`src/rtl/booth_radix_4_mult.sv`:
```
// Iterative Booth radix-4 multiplier: retires two multiplier bits per enabled cycle,
// signed or unsigned per operation, with start/enable/done/busy handshake.
module booth_radix_4_mult #(
  parameter int WIDTH = 8
) (
  input  logic                 clk,
  input  logic                 rst,
  input  logic                 start,
  input  logic                 enable,
  input  logic                 signed_mode,
  input  logic [WIDTH-1:0]     multA,
  input  logic [WIDTH-1:0]     multB,
  output logic                 busy,
  output logic                 done,
  output logic [2*WIDTH-1:0]   product
);

  localparam int W2 = WIDTH + 2;
  localparam int N  = W2 / 2;
  localparam int CW = $clog2(N + 1);
  localparam logic [CW-1:0] N_CNT   = CW'(N);
  localparam logic [CW-1:0] ONE_CNT = CW'(1);

  typedef enum logic [1:0] {IDLE, RUN, DONE} state_e;

  state_e               state_q;
  logic [W2-1:0]        m_q;
  logic [W2-1:0]        q_q;
  logic [W2:0]          a_q;
  logic                 qm1_q;
  logic [CW-1:0]        cnt_q;
  logic                 busy_q;
  logic                 done_q;
  logic [2*WIDTH-1:0]   prod_q;

  // Two extra bits let unsigned operands stay positive under Booth recoding.
  logic [W2-1:0] a_ext, b_ext;
  assign a_ext = signed_mode ? {{2{multA[WIDTH-1]}}, multA} : {2'b00, multA};
  assign b_ext = signed_mode ? {{2{multB[WIDTH-1]}}, multB} : {2'b00, multB};

  logic [W2:0]   m1, m2, addend, sum_d;
  logic [2:0]    trip;
  logic [2*W2+1:0] shifted;
  logic [W2:0]   a_d;
  logic [W2-1:0] q_d;
  logic          qm1_d;
  logic [2*WIDTH-1:0] prod_d;

  assign m1   = {m_q[W2-1], m_q};
  assign m2   = {m_q, 1'b0};
  assign trip = {q_q[1:0], qm1_q};

  always_comb begin
    addend = '0;
    case (trip)
      3'b001, 3'b010: addend = m1;
      3'b011:         addend = m2;
      3'b100:         addend = -m2;
      3'b101, 3'b110: addend = -m1;
      default:        addend = '0;
    endcase
  end

  assign sum_d   = a_q + addend;
  assign shifted = $signed({sum_d, q_q, qm1_q}) >>> 2;
  assign a_d     = shifted[2*W2+1:W2+1];
  assign q_d     = shifted[W2:1];
  assign qm1_d   = shifted[0];
  assign prod_d  = {a_d[WIDTH-3:0], q_d};

  always_ff @(posedge clk or negedge rst) begin
    if (!rst) begin
      state_q <= IDLE;
      m_q     <= '0;
      q_q     <= '0;
      a_q     <= '0;
      qm1_q   <= 1'b0;
      cnt_q   <= '0;
      busy_q  <= 1'b0;
      done_q  <= 1'b0;
      prod_q  <= '0;
    end else begin
      case (state_q)
        IDLE, DONE: begin
          if (start) begin
            m_q     <= a_ext;
            q_q     <= b_ext;
            a_q     <= '0;
            qm1_q   <= 1'b0;
            cnt_q   <= N_CNT;
            busy_q  <= 1'b1;
            done_q  <= 1'b0;
            state_q <= RUN;
          end
        end
        RUN: begin
          if (enable) begin
            a_q   <= a_d;
            q_q   <= q_d;
            qm1_q <= qm1_d;
            cnt_q <= cnt_q - ONE_CNT;
            // Final iteration publishes the post-shift product on the same edge.
            if (cnt_q == ONE_CNT) begin
              prod_q  <= prod_d;
              done_q  <= 1'b1;
              busy_q  <= 1'b0;
              state_q <= DONE;
            end
          end
        end
        default: state_q <= IDLE;
      endcase
    end
  end

  assign busy    = busy_q;
  assign done    = done_q;
  assign product = prod_q;

endmodule

```
`config.mk`:
```
export PLATFORM = asap7
export DESIGN_NAME = booth_radix_4_mult
export DESIGN_NICKNAME = d
export VERILOG_FILES = /design/src/rtl/booth_radix_4_mult.sv
export SDC_FILE = /design/constraint.sdc
export NUM_CORES = 1
export LEC_CHECK = 0
export BUFFER_PORTS_ARGS = -buffer_cell BUFx2_ASAP7_75t_R
export CORE_MARGIN = 2
export CORE_UTILIZATION = 45
export CORNER = BC
export CTS_CLUSTER_DIAMETER = 5
export DETAILED_ROUTE_END_ITERATION = 7
export PLACE_DENSITY = 0.61
export SLEW_MARGIN = 5
export SYNTH_ARGS = -nofsm -noshare
export SYNTH_HDL_FRONTEND = slang
export SYNTH_SLANG_ARGS = --single-unit
```
`constraint.sdc`:
```
# times in ps, capacitances in fF
create_clock -name clk -period 490 [get_ports clk]
set_input_delay 0 -clock clk [delete_from_list [all_inputs] [get_ports clk]]
set_output_delay 0 -clock clk [all_outputs]
set_load 1 [all_outputs]
```
==> impl_metrics.env, run 1 <==
export IMPL_outcome="finished, final reports clean"
export IMPL_dp_hpwl_um=789.5
export IMPL_p_seq_share_pct=25.6
export IMPL_cts_root_buf="BUFx2"
export IMPL_clock_sinks=52
export IMPL_synthCells=378
export IMPL_ys_ff_latch=52
export IMPL_final_cells=589
export IMPL_fin_setup_tns_ps=0
export IMPL_p_sw_w=0.0006095
export IMPL_hp_class="input port to flip-flop"
export IMPL_hold_start="multA[7]"
export IMPL_rr_worst_depth=14
export IMPL_grt_use_total_pct=6.193
export IMPL_cts_tree="built"
export IMPL_mostFrequentLayoutCells="BUFx2, DFFASRHQNx1, TIEHIx1"
export IMPL_r2r_slack_ps=104
export IMPL_power_frac_clock_pct=5.1
export IMPL_period_needed_ps=385.9
export IMPL_grt_pass1_vias=3582
export IMPL_critPathArrivalTime_ps=415
export IMPL_yosys_warnings=1
export IMPL_async_reset_ff_share_pct=100.0
export IMPL_post_cts_resized=0
export IMPL_fp_dieW_um=14.69
export IMPL_drv_cap=0
export IMPL_m4_length_um=80
export IMPL_power_frac_comb_pct=69.3
export IMPL_core_sq_um=108.6
export IMPL_postRouteWirelength_um=1101
export IMPL_power_leakage_nw=30.89
export IMPL_totalPowerFinal_w=0.001444
export IMPL_clockBufferDepth=2
export IMPL_slew_violations=0
export IMPL_synth_flop_cell="DFFASRHQNx1"
export IMPL_seq_area_frac_synth_pct=38.37
export IMPL_antenna_cells=0
export IMPL_path_clk_slew_ps=35
export IMPL_rr_startpoint="q_q[0]$_DFFE_PN0P_"
export IMPL_drive_gt1_share_pct=39.77
export IMPL_m3WireLength_um=549
export IMPL_synth_cell_types=40
export IMPL_whs_path_depth=5
export IMPL_start_util_pct=47.31
export IMPL_layout_nets=535
export IMPL_wl_per_cell_um=1.869
export IMPL_m2Wirelength_um=446
export IMPL_setup_viol=0
export IMPL_worst_slew_pin_slew_ps=162.0
export IMPL_worstSetupPathType="flip-flop to flip-flop"
export IMPL_fin_worst_skew_ps=4.942
export IMPL_die_y_um=14.69
export IMPL_grt_max_degree=50
export IMPL_area_growth_pct=20.32
export IMPL_drt_iter0_drc=111
export IMPL_io_buffers=38
export IMPL_finalHoldViolCount=0
export IMPL_grt_pass1_wl_um=1752
export IMPL_dr_pass1_iters=3
export IMPL_nFillCells=642
export IMPL_placed_cells=522
export IMPL_worstHoldEndpoint="m_q[8]$_DFFE_PN0P_"
export IMPL_endpoint_kind="flip-flop"
export IMPL_swShare_pct=42.20
export IMPL_htreeDepth=2
export IMPL_critPathLaunchType="flip-flop"
export IMPL_post_synth_instance_area_sq_um=51.38
export IMPL_ios=39
export IMPL_syn_area_per_cell_sq_um=0.1359
export IMPL_final_antenna_net_count=0
export IMPL_layout_commonest_cell="BUFx2"
export IMPL_worst_path_max_fanout=16
export IMPL_max_freq_mhz=2591
export IMPL_num_vias=3957
export IMPL_power_density_mw_per_mm2=23370
export IMPL_placement_rows=38
export IMPL_cp_required_ps=519
export IMPL_gp_congestion=0.5346
export IMPL_final_seq_area_sq_um=19.71
export IMPL_clock_latency_ps=44
export IMPL_rsz0062_at_grt="false"
export IMPL_r2r_end="a_q[7]$_DFFE_PN0P_"
export IMPL_die_area_sq_um=215.6
export IMPL_multi_input_area_sq_um=27.57
export IMPL_worst_ir_drop_vdd_v=0.009423
export IMPL_drc=0
export IMPL_viasPerCell=6.718
export IMPL_cts_buffers=5
export IMPL_overflow=0
export IMPL_slew_headroom_pct=49.38
export IMPL_finalCritPeriodShare_pct=78.76
export IMPL_p_int_w=0.0008349
worst max-delay path, stage by stage (launching register included):
cell         delay [ps]
DFFASRHQNx1          84
XNOR2x2              42
OR3x1                22
INVx1                14
FAx1                 23
INVx1                15
FAx1                 26
INVx1                14
AO211x2              24
AOI221x1             12
OA22x2               24
AO21x1               16
OA211x2              25
XNOR2x2              20
OAI22x1              10
synth_stat cells, types with 3 or more instances:
cell          n  share of area [%]
DFFASRHQNx1  52                 38
INVx1        50                4.3
AO21x1       43                7.3
NAND2x1      27                4.6
OA21x2       25                5.0
AND3x1       18                3.1
BUFx2        18                2.6
XNOR2x2      16                5.0
AND2x2       14                2.4
NOR2x1       13                2.2
OA211x2      13                3.0
AOI21x1      11                2.5
OR2x2         8                1.4
OR3x1         8                1.4
AO32x1        7                1.6
OAI21x1       6                1.4
AO221x1       5                1.4
MAJx2         5                1.3
OR4x1         4               0.79
AO211x2       3                1.4
OAI22x1       3               0.85
XOR2x2        3               0.94
cell families (layout without fill, tap and decap cells):
kind of cell	after synthesis	after routing	synth area share [%]
DFF	52	52	38.37
xor gates and xnor gates	20	20	6.271
adders and majority gates	7	7	2.072
other	1	52	0.08513
buffers and inverters	73	157	7.889
and+or+nand+nor	98	98	17.59
AOI/OAI and AO/OA	127	127	27.72
power groups by stage:
stage / combinational [W] / sequential, W / clock, W
detailed placement: 0.000977 / 0.000375 / 0
CTS: 0.00100 / 0.000369 / 0.0000760
global placement: 0.000972 / 0.000373 / 0
global route: 0.00105 / 0.000376 / 0.0000796
floorplan: 0.000922 / 0.000330 / 0
finish: 0.00100 / 0.000370 / 0.0000741
registers in the layout, summed over array words and instances, names as in the netlist:
| register | flops |
|---|---|
| product | 16 |
| q_q | 10 |
| a_q | 9 |
| m_q | 9 |
| cnt_q | 3 |
| state_q | 2 |
| busy | 1 |
| done | 1 |
| qm1_q | 1 |
worst max-delay path by stage:
stage | cells after the start | to | from
global placement | 14 | a_q[7]$_DFFE_PN0P_ | q_q[0]$_DFFE_PN0P_
CTS | 14 | a_q[7]$_DFFE_PN0P_ | q_q[0]$_DFFE_PN0P_
floorplan | 16 | a_q[7]$_DFFE_PN0P_ | q_q[1]$_DFFE_PN0P_
global route | 14 | a_q[7]$_DFFE_PN0P_ | q_q[0]$_DFFE_PN0P_
detailed placement | 14 | a_q[7]$_DFFE_PN0P_ | q_q[0]$_DFFE_PN0P_
finish | 14 | a_q[7]$_DFFE_PN0P_ | q_q[0]$_DFFE_PN0P_
routing by layer:
metal / vias to the layer above / GRT usage [%] / share of wire [%]
M4: 24 / 1.677 / 7.3
M1: 1510 / - / -
M5: 0 / 1.395 / 2.1
M6: 0 / 0 / 0
M3: 174 / 12.82 / 50
M7: - / 0 / 0
M2: 2249 / 14.08 / 41
final cells by class:
cell class | instances | share of cell area [%]
flip-flops and latches | 52 | 31.89
multi-input cells | 252 | 44.60
clock buffers | 6 | 0.7075
clock inverters | 2 | 0.2830
well taps | 76 | 3.585
repair buffers | 99 | 11.72
tie cells | 52 | 3.679
inverters | 50 | 3.538
what timing repair did:
item | in CTS | in global routing
setup buffers | 0 | 0
hold buffers | 59 | 0
endpoints found under the setup margin | 0 | 0
endpoints found under the hold margin | 81 | 0
stage by stage:
stage	util [%]	worst slack (ps)	hold WS [ps]	cell area, sq um
2_1_floorplan	-	131.6	-16.90	53.61
3_3_place_gp	52.40	116.3	14.99	56.91
3_5_place_dp	52.40	113.0	15.37	56.91
4_1_cts	56.93	106.7	2.107	61.82
5_1_grt	56.93	90.64	1.214	61.82
6_report	56.93	104.1	2.588	61.82
(Power assumes the default switching activity.)
==> run 2: changes to the inputs <==
- clock period: 490 -> 380 ps (I/O delays scaled with it)
==> run 2 against run 1 <==
Maximum frequency is 8.2% higher. Power is 31% higher. Sequential power is 24% higher. Die area did not move. Critical path depth is the same. Hold slack worse by 2.6 ps. Via count decreased by 0.43%. Utilization is 0.86 points higher. Critical endpoint unchanged. Largest power group unchanged. Highest routed layer unchanged.
==> impl_metrics.env, run 2 (synthesis results as in run 1) <==
export IMPL_outcome="finished, final reports clean"
export IMPL_drive_gt1_share_pct=40.46
export IMPL_ios=39
export IMPL_cts_root_buf="BUFx2"
export IMPL_worst_path_max_fanout=11
export IMPL_fp_dieW_um=14.69
export IMPL_dp_hpwl_um=776.3
export IMPL_fin_worst_skew_ps=5.672
export IMPL_antenna_cells=0
export IMPL_drv_cap=0
export IMPL_critPathArrivalTime_ps=387
export IMPL_wl_per_cell_um=1.807
export IMPL_grt_use_total_pct=6.231
export IMPL_grt_max_degree=34
export IMPL_worst_slew_pin_slew_ps=132.0
export IMPL_slew_violations=0
export IMPL_setup_viol=0
export IMPL_grt_pass1_wl_um=1778
export IMPL_swShare_pct=41.67
export IMPL_area_growth_pct=22.13
export IMPL_m4_length_um=79
export IMPL_m2Wirelength_um=445
export IMPL_core_sq_um=108.6
export IMPL_num_vias=3940
export IMPL_dr_pass1_iters=4
export IMPL_grt_pass1_vias=3587
export IMPL_worstSetupPathType="flip-flop to flip-flop"
export IMPL_cts_setup_buffers=0
export IMPL_hp_class="input port to asynchronous set/reset pin"
export IMPL_layout_nets=541
export IMPL_finalCritPeriodShare_pct=93.88
export IMPL_endpoint_kind="flip-flop"
export IMPL_rsz0062_at_grt="false"
export IMPL_viasPerCell=6.622
export IMPL_fin_setup_tns_ps=0
export IMPL_worst_ir_drop_vdd_v=0.01048
export IMPL_worstPathCellList="AOI21x1 -> XOR2x2 -> OA211x2 -> AO21x1 -> INVx1 -> FAx1 -> INVx1 -> AO211x2 -> AOI221x1 -> OA22x2 -> AO21x1 -> OA211x2 -> XNOR2x2 -> OAI22x1"
export IMPL_postRouteWirelength_um=1075
export IMPL_gp_congestion=0.5470
export IMPL_die_y_um=14.69
export IMPL_rr_worst_depth=14
export IMPL_slew_headroom_pct=58.76
export IMPL_p_sw_w=0.0007886
export IMPL_period_needed_ps=356.7
export IMPL_path_clk_slew_ps=38
export IMPL_clock_latency_ps=46
export IMPL_start_util_pct=47.31
export IMPL_cts_buffers=5
export IMPL_power_frac_clock_pct=6.1
export IMPL_power_frac_comb_pct=69.6
export IMPL_die_area_sq_um=215.6
export IMPL_crit_path_top_delay_cell="DFFASRHQNx1"
export IMPL_cts_tree="built"
export IMPL_power_leakage_nw=31.55
export IMPL_final_antenna_net_count=0
export IMPL_postLayoutCoreUtil_pct=57.79
export IMPL_totalPowerFinal_w=0.001893
export IMPL_power_density_mw_per_mm2=30160
export IMPL_io_buffers=38
export IMPL_cp_required_ps=410
export IMPL_drc=0
export IMPL_largest_reg_flops=16
export IMPL_overflow=0
export IMPL_max_freq_mhz=2803
export IMPL_drt_iter0_drc=88
export IMPL_finalHoldViolCount=0
export IMPL_p_int_w=0.001104
export IMPL_p_seq_share_pct=24.3
export IMPL_placement_rows=38
export IMPL_max_stage_delay_ps=76
export IMPL_mostFrequentLayoutCells="BUFx2, DFFASRHQNx1, TIEHIx1"
export IMPL_layout_commonest_cell="BUFx2"
export IMPL_clock_sinks=52
export IMPL_m3WireLength_um=527
export IMPL_critPathLaunchType="flip-flop"
export IMPL_htreeDepth=2
export IMPL_clockBufferDepth=2
## run 2: layout make-up
type | count | area, sq um
clock buffer | 6 | 0.5978
clock inverter | 2 | 0.4082
fill | 572 | 45.84
inverter | 50 | 2.187
multi-input combinational | 252 | 27.57
sequential | 52 | 19.71
tap | 76 | 2.216
tie | 52 | 2.274
timing repair buffer | 105 | 7.786
## run 2: path summary, 6_finish.rpt
| kind | start | to | slack [ps] |
|---|---|---|---|
| worst max-delay path | m_q[1]$_DFFE_PN0P_ | a_q[7]$_DFFE_PN0P_ | 23 |
| worst min-delay path | rst | product[3]$_DFFE_PN0P_ | 0.03 |
| worst max register to register | m_q[1]$_DFFE_PN0P_ | a_q[7]$_DFFE_PN0P_ | 23 |
| worst min register to register | a_q[0]$_DFFE_PN0P_ | a_q[0]$_DFFE_PN0P_ | 42 |
| max in group asynchronous | rst | product[14]$_DFFE_PN0P_ | 312 |
| min in group clk | multB[6] | q_q[6]$_DFFE_PN0P_ | 4 |
## run 2: per-layer routing
| layer | up-vias | part of all wire, % | global-route usage [%] |
|---|---|---|---|
| M6 | 0 | 0 | 0 |
| M4 | 26 | 7.3 | 1.548 |
| M3 | 186 | 49 | 12.67 |
| M1 | 1524 | - | - |
| M2 | 2204 | 41 | 14.61 |
| M7 | - | 0 | 0 |
| M5 | 0 | 2.0 | 1.357 |
## run 2: power by group through the flow
| stage | clock network, W | registers [W] | logic (W) |
|---|---|---|---|
| global placement | 0 | 0.000466 | 0.00128 |
| floorplan | 0 | 0.000426 | 0.00119 |
| CTS | 0.000117 | 0.000461 | 0.00132 |
| global route | 0.000124 | 0.000468 | 0.00139 |
| detailed placement | 0 | 0.000467 | 0.00128 |
| finish | 0.000115 | 0.000460 | 0.00132 |
## run 2: critical path, delay by kind of cell (launching register included)
kind / cells / cell delay [ps]
buf+inv: 2 / 25
fa+ha+maj: 1 / 26
flops: 1 / 76
compound gates: 9 / 171
xor+xnor: 2 / 42
## run 2: timing repair
action,in CTS,in global routing
setup endpoints to repair,0,0
gates resized for setup,0,0
endpoints found under the hold margin,81,0
hold buffers,62,0
## run 2: through the flow
step / hold WS (ps) / area (sq um) / setup slack, ps / std cells
finish: 0.03048 / 62.75 / 23.25 / 595
global route: 0.3124 / 62.75 / 10.51 / 595
CTS: 2.034 / 62.75 / 24.51 / 595
detailed placement: 15.77 / 57.23 / 32.24 / 525
global placement: 14.96 / 57.23 / 34.75 / 525
floorplan: -16.90 / 53.61 / 21.63 / 429
==> run 3: changes to the inputs <==
- CELL_PAD_IN_SITES_DETAIL_PLACEMENT: default -> 1
- CELL_PAD_IN_SITES_GLOBAL_PLACEMENT: default -> 2
- CORE_UTILIZATION: 45 -> 40
- GPL_TIMING_DRIVEN: default -> 0
- PLACE_DENSITY: 0.61 -> 0.78
==> run 3 against run 2 <==
Clock-buffer cell count is 1 lower. Wire length increased by 12%. Via count is 1.2% higher. Non-clock buffer count increased by 7. Largest cell class unchanged. Utilization is 6.7 points lower. Worst setup slack worse by 5.2 ps. Clock skew fell by 1.4 ps. Power rose by 1.2%.
==> impl_metrics.env, run 3 (synthesis results as in run 1) <==
export IMPL_clockBufferDepth=2
export IMPL_largest_reg_flops=16
export IMPL_num_vias=3989
export IMPL_slew_violations=0
export IMPL_final_antenna_net_count=0
export IMPL_r2r_end="a_q[7]$_DFFE_PN0P_"
export IMPL_layout_nets=548
export IMPL_critPathArrivalTime_ps=394
export IMPL_crit_path_top_delay_cell="DFFASRHQNx1"
export IMPL_viasPerCell=6.561
export IMPL_dr_pass1_iters=3
export IMPL_gp_congestion=0.5436
export IMPL_path_clk_slew_ps=24
export IMPL_worstSetupPathType="flip-flop to flip-flop"
export IMPL_finalCritPeriodShare_pct=95.25
export IMPL_crit_end="a_q[7]$_DFFE_PN0P_"
export IMPL_dp_slack_ps=-0.9818
export IMPL_worst_slew_pin_slew_ps=171.9
export IMPL_drv_cap=0
export IMPL_htreeDepth=2
export IMPL_clock_sinks=52
export IMPL_rr_startpoint="q_q[0]$_DFFE_PN0P_"
export IMPL_drc=0
export IMPL_cts_root_buf="BUFx4"
export IMPL_grt_max_degree=49
export IMPL_postRouteWirelength_um=1202
export IMPL_grt_use_total_pct=6.300
export IMPL_core_sq_um=124.3
export IMPL_ios=39
export IMPL_critPathLaunchType="flip-flop"
export IMPL_rsz0062_at_grt="false"
export IMPL_startpoint="q_q[0]$_DFFE_PN0P_"
export IMPL_drt_iter0_drc=121
export IMPL_die_area_sq_um=235.1
export IMPL_fin_worst_skew_ps=4.281
export IMPL_dp_hpwl_um=893.5
export IMPL_outcome="finished, final reports clean"
export IMPL_max_stage_delay_ps=41
export IMPL_placement_rows=41
export IMPL_period_needed_ps=361.9
export IMPL_die_y_um=15.33
export IMPL_grt_pass1_vias=3833
export IMPL_clock_latency_ps=47
export IMPL_r2r_slack_ps=18
export IMPL_drive_gt1_share_pct=41.25
export IMPL_fp_dieW_um=15.33
export IMPL_place_area_sq_um=58.77
export IMPL_max_freq_mhz=2763
export IMPL_fin_setup_tns_ps=0
export IMPL_worstPathCellList="BUFx2 -> BUFx2 -> MAJx2 -> OR3x1 -> AND2x2 -> FAx1 -> INVx1 -> FAx1 -> INVx1 -> AO211x2 -> AOI221x1 -> OA22x2 -> AO21x1 -> OA211x2 -> XNOR2x2 -> OAI22x1"
export IMPL_worst_path_max_fanout=10
export IMPL_worst_ir_drop_vdd_v=0.01421
export IMPL_layout_commonest_cell="BUFx2"
export IMPL_wl_per_cell_um=1.977
export IMPL_start_util_pct=41.32
export IMPL_power_density_mw_per_mm2=30130
export IMPL_finalHoldViolCount=0
export IMPL_slew_headroom_pct=46.30
export IMPL_grt_pass1_wl_um=1910
export IMPL_overflow=0
export IMPL_rr_worst_depth=16
export IMPL_postLayoutCellArea_sq_um=63.55
export IMPL_io_buffers=38
export IMPL_hp_class="input port to flip-flop"
export IMPL_antenna_cells=0
export IMPL_cts_tree="built"
export IMPL_cts_buffers=5
export IMPL_endpoint_kind="flip-flop"
export IMPL_finalWorstSetupSlack_ps=18.06
export IMPL_cp_required_ps=412
export IMPL_mostFrequentLayoutCells="BUFx2, DFFASRHQNx1, TIEHIx1"
export IMPL_area_growth_pct=23.69
export IMPL_setup_viol=0
export IMPL_power_leakage_nw=32.15
run 3: cell count changes in the layout (fill, tap and decap cells not counted):
| cell | delta |
|---|---|
| INVx5 | +1 |
| BUFx12 | -1 |
| CKINVDCx6p67 | +1 |
| BUFx3 | -1 |
| BUFx2 | +1 |
| CKINVDCx5p33 | -1 |
| BUFx4f | +2 |
| BUFx4 | +5 |
run 3: worst min path at each step:
stage                     startpoint            endpoint  slack [ps]  cells past startpoint
after detailed placement    multA[2]  m_q[2]$_DFFE_PN0P_          15                      2
after CTS                     enable  a_q[7]$_DFFE_PN0P_         0.9                      4
final                         enable  a_q[6]$_DFFE_PN0P_         0.6                      4
after global placement      multA[2]  m_q[2]$_DFFE_PN0P_          15                      2
after floorplan                  rst  a_q[0]$_DFFE_PN0P_         -17                      0
after global routing          enable  a_q[1]$_DFFE_PN0P_           2                      4
run 3: final cells by class:
| class | count | area, sq um |
|---|---|---|
| clock buffers | 5 | 0.5103 |
| flip-flops and latches | 52 | 19.71 |
| inverters | 50 | 2.187 |
| repair buffers | 90 | 6.576 |
| fillers | 904 | 60.78 |
| multi-input cells | 252 | 27.57 |
| tie cells | 52 | 2.274 |
| clock inverters | 3 | 0.5395 |
| plain buffers | 22 | 1.793 |
| well taps | 82 | 2.391 |
run 3: layer usage:
metal / vias to the layer above / global-route usage [%] / wire (um)
M6: 0 / 0 / 0
M5: 0 / 1.354 / 24
M2: 2266 / 14.79 / 513
M3: 162 / 12.59 / 572
M4: 25 / 1.905 / 91
M7: - / 0 / 0
M1: 1536 / - / -
run 3: repair_timing:
action                                 CTS  global route
setup buffers                            1             0
setup endpoints to repair                1             1
hold buffers                            51             0
gates resized for setup                  0             0
endpoints found under the hold margin   81             0
run 3: critical path, delay by kind of cell, from the launching register on:
kind                       cells  cell delay [ps]
AOI/OAI and AO/OA              6               93
adders and majority gates      3               77
DFF                            1               41
xor gates and xnor gates       1               25
and+or+nand+nor                2               36
buffers and inverters          4               75
run 3: stage by stage:
stage                     utilization [%]  cells  total power [W]  hold WS [ps]
after CTS                           51.17    609         0.001928        0.9145
final                               51.11    608         0.001915        0.6368
after global routing                51.11    608         0.001993         2.036
after global placement              47.27    549         0.001784         14.95
after detailed placement            47.27    549         0.001794         14.99
after floorplan                         -    429         0.001615        -16.90
run 3: where the power goes:
group          switching, W  internal, W
Clock             0.0000782    0.0000394
Sequential        0.0000719     0.000354
Combinational      0.000656     0.000715
Total              0.000806      0.00111
